===== src/rtl/mux_gate_scheduler.sv =====
// Round-robin scheduler that time-shares one external bitwise 2:1 mux between
// requesters, building AND/OR/NOT in one mux pass and XOR in two passes.
module mux_gate_scheduler #(
    parameter int NUM_REQ = 4,
    parameter int WIDTH   = 4
) (
    input  logic                     clk,
    input  logic                     rst_n,
    input  logic [NUM_REQ-1:0]       req,
    input  logic [2*NUM_REQ-1:0]     op,
    input  logic [WIDTH*NUM_REQ-1:0] a,
    input  logic [WIDTH*NUM_REQ-1:0] b,
    output logic [NUM_REQ-1:0]       gnt,
    output logic [NUM_REQ-1:0]       done,
    output logic [WIDTH-1:0]         res,
    output logic                     busy,
    output logic [WIDTH-1:0]         mux_sel,
    output logic [WIDTH-1:0]         mux_i0,
    output logic [WIDTH-1:0]         mux_i1,
    input  logic [WIDTH-1:0]         mux_out
);

    localparam int PW = (NUM_REQ > 1) ? $clog2(NUM_REQ) : 1;
    localparam logic [1:0] OP_AND = 2'b00;
    localparam logic [1:0] OP_OR  = 2'b01;
    localparam logic [1:0] OP_NOT = 2'b10;
    localparam logic [1:0] OP_XOR = 2'b11;

    typedef enum logic [1:0] {IDLE, EVAL1, EVAL2, DONE} state_t;

    state_t             r_state, w_next;
    logic [PW-1:0]      r_ptr;
    logic [NUM_REQ-1:0] r_gnt;
    logic [1:0]         r_op;
    logic [WIDTH-1:0]   r_a, r_b, r_temp, r_res;
    logic               w_found;
    logic [PW-1:0]      w_idx, w_nptr;

    // Walk candidates from farthest to nearest so the nearest set bit at or after r_ptr wins.
    always_comb begin : arb
        int j;
        j       = 0;
        w_found = 1'b0;
        w_idx   = '0;
        for (int k = NUM_REQ - 1; k >= 0; k--) begin
            j = int'(r_ptr) + k;
            if (j >= NUM_REQ) j = j - NUM_REQ;
            if (req[PW'(j)]) begin
                w_found = 1'b1;
                w_idx   = PW'(j);
            end
        end
    end

    assign w_nptr = (w_idx == PW'(NUM_REQ - 1)) ? '0 : w_idx + 1'b1;

    always_ff @(posedge clk or negedge rst_n) begin
        if (!rst_n) r_state <= IDLE;
        else        r_state <= w_next;
    end

    always_comb begin
        w_next = r_state;
        case (r_state)
            IDLE:    if (w_found) w_next = EVAL1;
            EVAL1:   w_next = (r_op == OP_XOR) ? EVAL2 : DONE;
            EVAL2:   w_next = DONE;
            default: w_next = IDLE;
        endcase
    end

    // Mux drive depends only on state and latched operands, never on live inputs.
    always_comb begin
        mux_sel = '0;
        mux_i0  = '0;
        mux_i1  = '0;
        case (r_state)
            EVAL1: begin
                case (r_op)
                    OP_AND: begin mux_sel = r_a; mux_i0 = '0;  mux_i1 = r_b; end
                    OP_OR:  begin mux_sel = r_a; mux_i0 = r_b; mux_i1 = '1;  end
                    OP_NOT: begin mux_sel = r_a; mux_i0 = '1;  mux_i1 = '0;  end
                    default: begin mux_sel = r_b; mux_i0 = '1; mux_i1 = '0;  end
                endcase
            end
            EVAL2: begin mux_sel = r_a; mux_i0 = r_b; mux_i1 = r_temp; end
            default: ;
        endcase
    end

    assign done = (r_state == DONE) ? r_gnt : '0;
    assign busy = (r_state != IDLE);
    assign gnt  = r_gnt;
    assign res  = r_res;

    always_ff @(posedge clk or negedge rst_n) begin
        if (!rst_n) begin
            r_ptr  <= '0;
            r_gnt  <= '0;
            r_op   <= '0;
            r_a    <= '0;
            r_b    <= '0;
            r_temp <= '0;
            r_res  <= '0;
        end else begin
            case (r_state)
                IDLE: if (w_found) begin
                    r_gnt <= NUM_REQ'(1) << w_idx;
                    r_op  <= op[2*w_idx +: 2];
                    r_a   <= a[w_idx*WIDTH +: WIDTH];
                    r_b   <= b[w_idx*WIDTH +: WIDTH];
                    r_ptr <= w_nptr;
                end
                EVAL1: if (r_op == OP_XOR) r_temp <= mux_out;
                       else                r_res  <= mux_out;
                EVAL2: r_res <= mux_out;
                default: r_gnt <= '0;
            endcase
        end
    end

endmodule

===== config.mk =====
export PLATFORM = ihp-sg13g2
export DESIGN_NAME = mux_gate_scheduler
export DESIGN_NICKNAME = d
export VERILOG_FILES = /design/src/rtl/mux_gate_scheduler.sv
export SDC_FILE = /design/constraint.sdc
export NUM_CORES = 1
export LEC_CHECK = 0
export ABC_CLOCK_PERIOD_IN_PS = 900
export BUFFER_PORTS_ARGS = -buffer_cell sg13g2_buf_2
export CAP_MARGIN = 20
export CORE_ASPECT_RATIO = 0.9
export CORE_MARGIN = 24
export CORE_UTILIZATION = 35
export DETAILED_ROUTE_END_ITERATION = 6
export GPL_TIMING_DRIVEN = 0
export PLACE_DENSITY_LB_ADDON = 0.05
export SYNTH_ARGS = -nofsm -noshare
export SYNTH_HDL_FRONTEND = slang
export SYNTH_SLANG_ARGS = --single-unit

===== constraint.sdc =====
create_clock -name clk -period 0.9 [get_ports clk]
set_input_delay 0.135 -clock clk [delete_from_list [all_inputs] [get_ports clk]]
set_output_delay 0.135 -clock clk [all_outputs]
set_load 0.02 [all_outputs]

==> run_results.csv, run 1 <==
group,metric,value,unit
status,status,"complete, but fails checks",
status,violations,"negative setup slack",
global_route,grt_usage,0.0641,
global_route,grt_pass1_wl,13400,µm
power,ir_worst_vdd,16.3,mV
die,dieArea,19300,µm²
sta,final-setup-viol-count,40,
setup_path,timing.rr.end,"r_b[3]",
sta,max_freq,844,MHz
sta,relSlewSlack,0.899,
min_path,hp-class,"primary input to flip-flop",
final_layout,fin_nets,366,
setup_path,path_class,"flip-flop to output pin",
sta,drv_fanout,0,
yosys,ys_seq_elements,26,
global_route,busiest_layer,"Metal2",
yosys,ys_warn_count,1,
route,routed_wl,9020,µm
route,firstDrtPassIters,4,
power,leakage,246,nW
clock_network,cts.root.buffer_cell,"buf_4",
setup_path,crit_required,0.76,ns
route,ant_nets,0,
global_route,metal3_usage,0.106,
die,fp.dieH,134,µm
final_layout,area_delta_synth_final,57.1,%
final_layout,n_antenna_cell,0,
setup_path,critPathSlowestCell,"dfrbpq_2",
route,drt_iter0_markers,100,
final_layout,drive_gt1_frac,0.442,
place,routabilityCongestion,0.516,
final_layout,final_common_cell,"buf_2",
yosys,mappedNetlistArea,2900,µm²
global_route,grt_pass1_vias,1966,
yosys,synthesis.nets,233,
yosys,netlist.top_cell.by_area,"dfrbpq_1",
yosys,ys_seq_area_frac,0.439,
route,drc,0,
setup_path,start_kind,"flip-flop",
sta,worst_pin_slew,0.254,ns
setup_path,worstRegToRegCells,7,
sta,skew,0.00625,ns
die,tap_cells,0,
place,dp_slack,-0.399,ns
place,numPortBuffers,74,
setup_path,path_common_cell,"buf_8",
place,dpl.hpwl,6660,µm
clock_network,cts_tree,"done",
global_route,grt_overflow,0,
global_route,grtUsagemetal2,0.156,
yosys,synth_area_leaders,"dfrbpq_1 (44%), a22oi_1 (10%), a221oi_1 (6.0%)",
setup_path,cp.arrival,1.05,ns
setup_path,reg2reg_from,"r_ptr[1]",
route,num_vias,1797,
yosys,syn_avg_cell_area,15.9,µm²
final_layout,fin_cells,317,
min_path,holdPathEnd,"res[2]",
clock_network,cts.sinks,26,
sta,min_period,1.18,ns
job,drv_cap,0,
die,initial_utilization,0.365,
min_path,hold_start,"mux_out[2]",
setup_path,r2r_setup_slack,-0.19,ns
yosys,synth_cells,183,
sta,maxSlewViolCount,0,
setup_path,slowest_delay,0.21,ns
min_path,worstHoldPathCells,2,
sta,post-route-period-util,1.32,
die,ios,75,
sta,rsz0062_at_grt,"true",
die,rows,22,
clock_network,clk_latency,0.20,ns
setup_path,cp-end-kind,"output pin",
yosys,yosysTopAreaCellShare,0.439,
global_route,antenna_found_initial,0,
route,viasPerCell,5.67,
clock_network,clkTransAtPathRegs,0.06,ns
global_route,grt_util_metal4,0,
global_route,grt_start_max_net_pins,9,
route,wl_per_cell,28.5,µm
sta,finalHoldViolations,0,
clock_network,ctsHoldBuffers,0,
final_layout,final_cell_mix,"buf_2 (77), buf_1 (32), a22oi_1 (28), dfrbpq_1 (22)",
sta,setup_ws,-0.285,ns
setup_path,crit_fanout,5,
die,die_w,144,µm
place,dp.cells,273,
clock_network,cts_buffers,5,
clock_network,h-tree-depth,2,
yosys,synth_cell_type_count,25,
die,core,7940,µm²
final_layout,final_core_utilization,0.574,
clock_network,clockBufferDepth,2,
power,power_density,1650,nW/µm²
setup_path,cp_cell_sequence,"buf_8 > buf_16 > nand2b_2 > buf_2 > nor2_2 > a22oi_1 > inv_2 > buf_8",
[sequential cells by signal, summed over array words and instances, names as in the netlist]
name / cells
r_state: 2
r_ptr: 2
r_b: 4
r_a: 4
r_op: 2
r_temp: 4
res: 4
gnt: 4
[logic make-up after synthesis]
logic type             share of synthesized area
multiplexers                              0.0563
AO/OA/AOI/OAI                              0.251
buffers and inverters                      0.118
flip-flops                                 0.439
AND/OR/NAND/NOR                            0.136
[worst max-delay path: cells and delay by family (launching register included)]
family	cells	cell delay, ns
buf+inv	5	0.36
flops	1	0.21
simple gates	2	0.17
compound gates	1	0.12
[layout make-up]
cell class	instances	area [µm²]
clock inverter	2	10.9
timing repair buffer	127	1470
fill	463	3390
sequential	26	1280
multi-input combinational	119	1350
clock buffer	6	79.8
buffer	11	203
inverter	26	161
[power breakdown]
group	switching (mW)	internal (mW)	total, mW
registers	0.253	2.33	2.59
clock network	0.276	0.225	0.501
logic	1.99	2.45	4.44
[per-layer routing]
metal   up-vias  routed length (µm)
Metal2      819                4780
Metal4        0                 153
Metal5        -                   0
Metal3       25                4090
Metal1      953                   -
[cell usage after synthesis]
master	number
a21o_1	5
a21oi_1	8
a21oi_2	1
a221oi_1	12
a22oi_1	28
and2_1	7
buf_2	3
buf_4	5
buf_8	4
dfrbpq_1	26
inv_1	25
inv_4	1
mux2_1	9
nand2_1	9
nand2_2	1
nand2b_1	3
nand2b_2	1
nand3_1	3
nor2_1	7
nor2_2	1
nor2b_1	4
nor3_1	7
nor4_1	1
o21ai_1	11
or3_1	1
[repair_timing]
| item | in CTS | in global routing |
|---|---|---|
| setup endpoints to repair | 40 | 41 |
| endpoints found under the hold margin | 0 | 0 |
| setup buffers | 35 | 13 |
| pin swaps | 32 | 19 |
| gates resized for setup | 63 | 19 |
[metrics by stage]
stage	hold WS (ns)	power (mW)	cell area, µm²	TNS (ns)
CTS	0.122	7.21	4430	-7.56
detailed placement	0.293	5.58	3700	-10.56
finish	0.129	7.52	4560	-6.78
global route	0.112	7.97	4560	-9.40
floorplan	0.232	4.51	2910	-0.0282
global placement	0.289	5.47	3580	-4.74
[how the worst max path moves through the flow]
stage / startpoint / end / slack, ns
3_3_place_gp: r_state[1] / mux_sel[3] / -0.22
2_1_floorplan: r_state[1] / mux_sel[0] / -0.007
3_5_place_dp: r_state[1] / mux_sel[0] / -0.40
5_1_grt: r_state[0] / mux_sel[2] / -0.37
4_1_cts: r_state[1] / mux_sel[2] / -0.34
6_report: r_state[0] / mux_sel[0] / -0.28
(Power assumes the default switching activity.)
==> inputs of run 2 (changes only) <==
ABC_AREA = 1   (was unset)
ABC_CLOCK_PERIOD_IN_PS = 1500   (was 900)
clock period = 1.5 ns   (was 0.9 ns; I/O delays follow)
==> run_results.csv, run 2 <==
group,metric,value,unit
die,core,8810,µm²
yosys,ys_warn_count,1,
setup_path,start_kind,"flip-flop",
route,wl_per_cell,23.2,µm
route,drc,0,
clock_network,cts.sinks,26,
die,fp.dieH,139,µm
final_layout,drive_gt1_frac,0.364,
global_route,grt_pass1_vias,1985,
yosys,synthFlopType,"dfrbpq_1",
setup_path,cp-end-kind,"flip-flop",
setup_path,path_common_cell,"nand2_1",
place,numPortBuffers,74,
sta,rsz0062_at_grt,"true",
yosys,ys_seq_elements,26,
setup_path,cp.arrival,1.49,ns
global_route,grt_overflow,0,
global_route,grt_start_max_net_pins,9,
final_layout,n_antenna_cell,0,
yosys,ys_seq_area_frac,0.392,
setup_path,slowest_delay,0.20,ns
sta,max_freq,707,MHz
die,rows,23,
setup_path,crit_required,1.57,ns
yosys,synth_cells,260,
place,dpl.hpwl,7130,µm
sta,min_period,1.41,ns
clock_network,cts_buffers,5,
global_route,grt_usage,0.0550,
sta,worst_pin_slew,0.230,ns
setup_path,cp_cell_sequence,"buf_8 > buf_16 > xor2_1 > nor2_1 > nand2_1 > nand2_1 > nand2_2 > a21oi_2 > buf_2 > buf_4 > nand3_1 > nand2_1 > nor3_2 > nor2b_1",
yosys,synthTopCellsByCount,"nand2_1 (57), nor2_1 (32), inv_1 (29), nand3_1 (28), dfrbpq_1 (26)",
yosys,synth_cell_type_count,25,
sta,maxSlewViolCount,0,
die,initial_utilization,0.369,
setup_path,critPathSlowestCell,"dfrbpq_2",
yosys,mappedNetlistArea,3250,µm²
route,num_vias,1880,
min_path,hp-class,"primary input to flip-flop",
clock_network,cts.root.buffer_cell,"buf_4",
final_layout,final_cell_mix,"buf_2 (79), nand2_1 (48), nor2_1 (28), nand3_1 (28), inv_1 (27)",
status,status,"finished, final reports clean",
yosys,yosys.cell_count.top_type,"nand2_1",
yosys,synthesis.nets,310,
yosys,netlist.top_cell.by_area,"dfrbpq_1",
route,drt_iter0_markers,91,
min_path,worstHoldPathCells,3,
job,drv_cap,0,
final_layout,final_common_cell,"buf_2",
clock_network,cts_tree,"done",
route,ant_nets,0,
final_layout,fillers,563,
clock_network,clk_latency,0.19,ns
route,viasPerCell,5.07,
global_route,grt_pass1_wl,12800,µm
global_route,antenna_found_initial,0,
setup_path,crit_fanout,8,
sta,post-route-period-util,0.943,
die,ios,75,
sta,drv_fanout,0,
setup_path,path_class,"flip-flop to flip-flop",
sta,final-setup-viol-count,0,
clock_network,ctsHoldBuffers,0,
clock_network,clockBufferDepth,2,
route,firstDrtPassIters,4,
place,routabilityCongestion,0.527,
clock_network,h-tree-depth,2,
place,dp_slack,-0.364,ns
yosys,yosysTopAreaCellShare,0.392,
final_layout,fin_nets,421,
sta,setup_ws,0.0860,ns
final_layout,area_delta_synth_final,36.5,%
die,dieArea,20800,µm²
sta,finalHoldViolations,0,
yosys,synth_area_leaders,"dfrbpq_1 (39%), nand2_1 (13%), nand3_1 (7.8%)",
sta,skew,0.00276,ns
yosys,syn_avg_cell_area,12.5,µm²
clock_network,clkTransAtPathRegs,0.05,ns
die,die_w,150,µm
route,routed_wl,8590,µm
sta,relSlewSlack,0.908,
die,tap_cells,0,
setup_path,worstRegToRegCells,14,
run 2: cell families after synthesis:
family	synth area share
muxes	0.0223
buffers and inverters	0.0844
DFF	0.392
AOI/OAI and AO/OA	0.100
and+or+nand+nor	0.392
xor gates and xnor gates	0.00894
run 2: path summary, 6_finish.rpt:
kind                            startpoint  slack, ns         to
worst max-delay path              r_ptr[0]       0.09     r_b[2]
worst min-delay path            mux_out[0]       0.20  r_temp[0]
worst max register to register    r_ptr[0]       0.09     r_b[2]
worst min register to register   r_temp[2]       0.31  r_temp[2]
max in group asynchronous            rst_n       0.88     r_a[1]
min in group asynchronous            rst_n       0.49     res[3]
run 2: cell type report:
cell class	count	area (µm²)	area share
flip-flops and latches	26	1280	0.288
multi-input cells	195	1770	0.400
inverters	31	180	0.0405
plain buffers	7	87.1	0.0196
clock inverters	2	10.9	0.00246
repair buffers	105	1030	0.233
clock buffers	5	72.6	0.0164
run 2: per-layer routing:
| metal | global-route usage | routed length [µm] | vias up |
|---|---|---|---|
| Metal3 | 0.0937 | 3810 | 18 |
| Metal2 | 0.128 | 4540 | 789 |
| Metal1 | - | - | 1073 |
| Metal4 | 0.00174 | 237 | 0 |
| Metal5 | 0 | 0 | - |
run 2: stage by stage:
| stage | cell area, µm² | hold slack (ns) | utilization | std cells | TNS, ns |
|---|---|---|---|---|---|
| 2_1_floorplan | 3250 | 0.281 | - | 260 | 0 |
| 3_3_place_gp | 3920 | 0.296 | 0.445 | 334 | 0 |
| 3_5_place_dp | 4030 | 0.299 | 0.457 | 349 | -4.88 |
| 4_1_cts | 4240 | 0.193 | 0.482 | 360 | 0 |
| 5_1_grt | 4430 | 0.191 | 0.503 | 371 | -0.125 |
| 6_report | 4430 | 0.200 | 0.503 | 371 | 0 |
run 2: critical path: cells and delay by family, from the launching register on:
family          cells  cell delay [ns]
simple gates        8             0.48
buf+inv             4             0.39
flops               1             0.20
xor+xnor            1             0.11
compound gates      1             0.11
run 2: what timing repair did:
item / in CTS / in global routing
pin swaps: 4 / 11
setup endpoints to repair: 20 / 20
gates resized for setup: 26 / 22
setup buffers: 4 / 12
Power of run 2 is not shown: default switching activity piles up to over one toggle a cycle in this logic, so the estimate is an artifact.
==> inputs of run 3 (changes only) <==
CTS_BUF_LIST = sg13g2_buf_2   (was unset)
PLACE_DENSITY_LB_ADDON = unset   (was 0.05)
==> run_results.csv, run 3 (synthesis gave the netlist of run 2 again) <==
group,metric,value,unit
sta,relSlewSlack,0.911,
global_route,grt_pass1_wl,13300,µm
final_layout,area_delta_synth_final,37.8,%
route,drc,0,
sta,final-setup-viol-count,0,
die,dieArea,20800,µm²
route,ant_nets,0,
sta,min_period,1.50,ns
sta,rsz0062_at_grt,"true",
global_route,grt_overflow,0,
place,place_area,4020,µm²
route,num_vias,2045,
route,wl_per_cell,25.3,µm
sta,finalHoldViolations,0,
route,routed_wl,9470,µm
sta,worst_pin_slew,0.223,ns
clock_network,cts_buffers,5,
die,ios,75,
sta,max_freq,668,MHz
place,routabilityCongestion,0.571,
sta,drv_fanout,0,
die,tap_cells,0,
global_route,antenna_found_initial,0,
die,core,8810,µm²
status,status,"finished, final reports clean",
setup_path,r2r_setup_slack,0.002,ns
clock_network,cts.root.buffer_cell,"buf_2",
sta,hold-worst-slack,0.190,ns
global_route,grt_usage,0.0576,
clock_network,clockBufferDepth,2,
final_layout,final_area,4480,µm²
final_layout,final_common_cell,"buf_2",
sta,maxSlewViolCount,0,
setup_path,cp-end-kind,"flip-flop",
place,numPortBuffers,74,
route,viasPerCell,5.47,
final_layout,fillers,548,
min_path,hp-class,"primary input to flip-flop",
setup_path,start_kind,"flip-flop",
job,drv_cap,0,
sta,post-route-period-util,0.998,
setup_path,cp.arrival,1.58,ns
clock_network,h-tree-depth,2,
die,rows,23,
die,fp.dieH,139,µm
setup_path,crit_required,1.58,ns
final_layout,n_antenna_cell,0,
die,initial_utilization,0.369,
route,firstDrtPassIters,4,
setup_path,crit_fanout,8,
sta,skew,0.00793,ns
route,drt_iter0_markers,79,
final_layout,drive_gt1_frac,0.366,
final_layout,final_cell_mix,"buf_2 (84), nand2_1 (48), inv_1 (28), nor2_1 (28), nand3_1 (28)",
clock_network,cts.sinks,26,
setup_path,path_class,"flip-flop to flip-flop",
final_layout,seq_area,1280,µm²
clock_network,clkTransAtPathRegs,0.08,ns
clock_network,cts_tree,"done",
die,die_w,150,µm
final_layout,fin_nets,424,
clock_network,ctsHoldBuffers,0,
clock_network,clk_latency,0.20,ns
final_layout,multiInputGateArea,1790,µm²
global_route,grt_start_max_net_pins,9,
place,dpl.hpwl,7440,µm
global_route,grt_pass1_vias,2036,
==> run 3: worst paths after layout <==
kind / startpoint / end / cells past startpoint
worst max-delay path: r_ptr[0] / r_op[0] / 15
worst min-delay path: mux_out[3] / r_temp[3] / 3
worst max register to register: r_ptr[0] / r_op[0] / 15
worst min register to register: r_temp[0] / r_temp[0] / 2
max in group asynchronous: rst_n / r_b[2] / 3
min in group asynchronous: rst_n / r_temp[3] / 2
==> run 3: metrics by stage <==
step                      setup TNS [ns]  setup WS (ns)  instances  utilization
final                                  0        0.00229        374        0.508
after global routing              -0.698        -0.0771        374        0.508
after CTS                              0        0.00330        358        0.476
after detailed placement           -4.41         -0.355        348        0.457
after global placement                 0         0.0552        334        0.445
after floorplan                        0          0.279        260            -
==> run 3: area by class of cell <==
class / count / share of cell area
buffer: 8 / 0.0247
clock buffer: 5 / 0.0101
clock inverter: 2 / 0.00243
inverter: 31 / 0.0397
multi-input combinational: 195 / 0.399
sequential: 26 / 0.285
timing repair buffer: 107 / 0.239
==> run 3: per-layer routing <==
| metal | part of all wire | wire length [µm] | global-route usage |
|---|---|---|---|
| Metal2 | 0.52 | 4890 | 0.132 |
| Metal3 | 0.46 | 4400 | 0.101 |
| Metal4 | 0.018 | 171 | 0 |
| Metal5 | 0.0014 | 13 | 0 |
==> run 3: critical path, stage by stage, from the launching register on <==
cell      delay [ns]
dfrbpq_2        0.21
buf_8           0.08
buf_16          0.07
xor2_1          0.14
nand2_2         0.09
nand2_2         0.05
nand2_2         0.08
nand2_2         0.06
nand2_2         0.05
nand2_2         0.06
buf_4           0.12
buf_8           0.08
nand3_1         0.11
nand2_1         0.09
nor3_2          0.05
nor2_2          0.05
==> run 3: what timing repair did <==
item,CTS,global route
gates resized for setup,25,27
endpoints found under the setup margin,20,20
pin swaps,3,16
setup buffers,3,16
Power of run 3 is left out for the same reason.
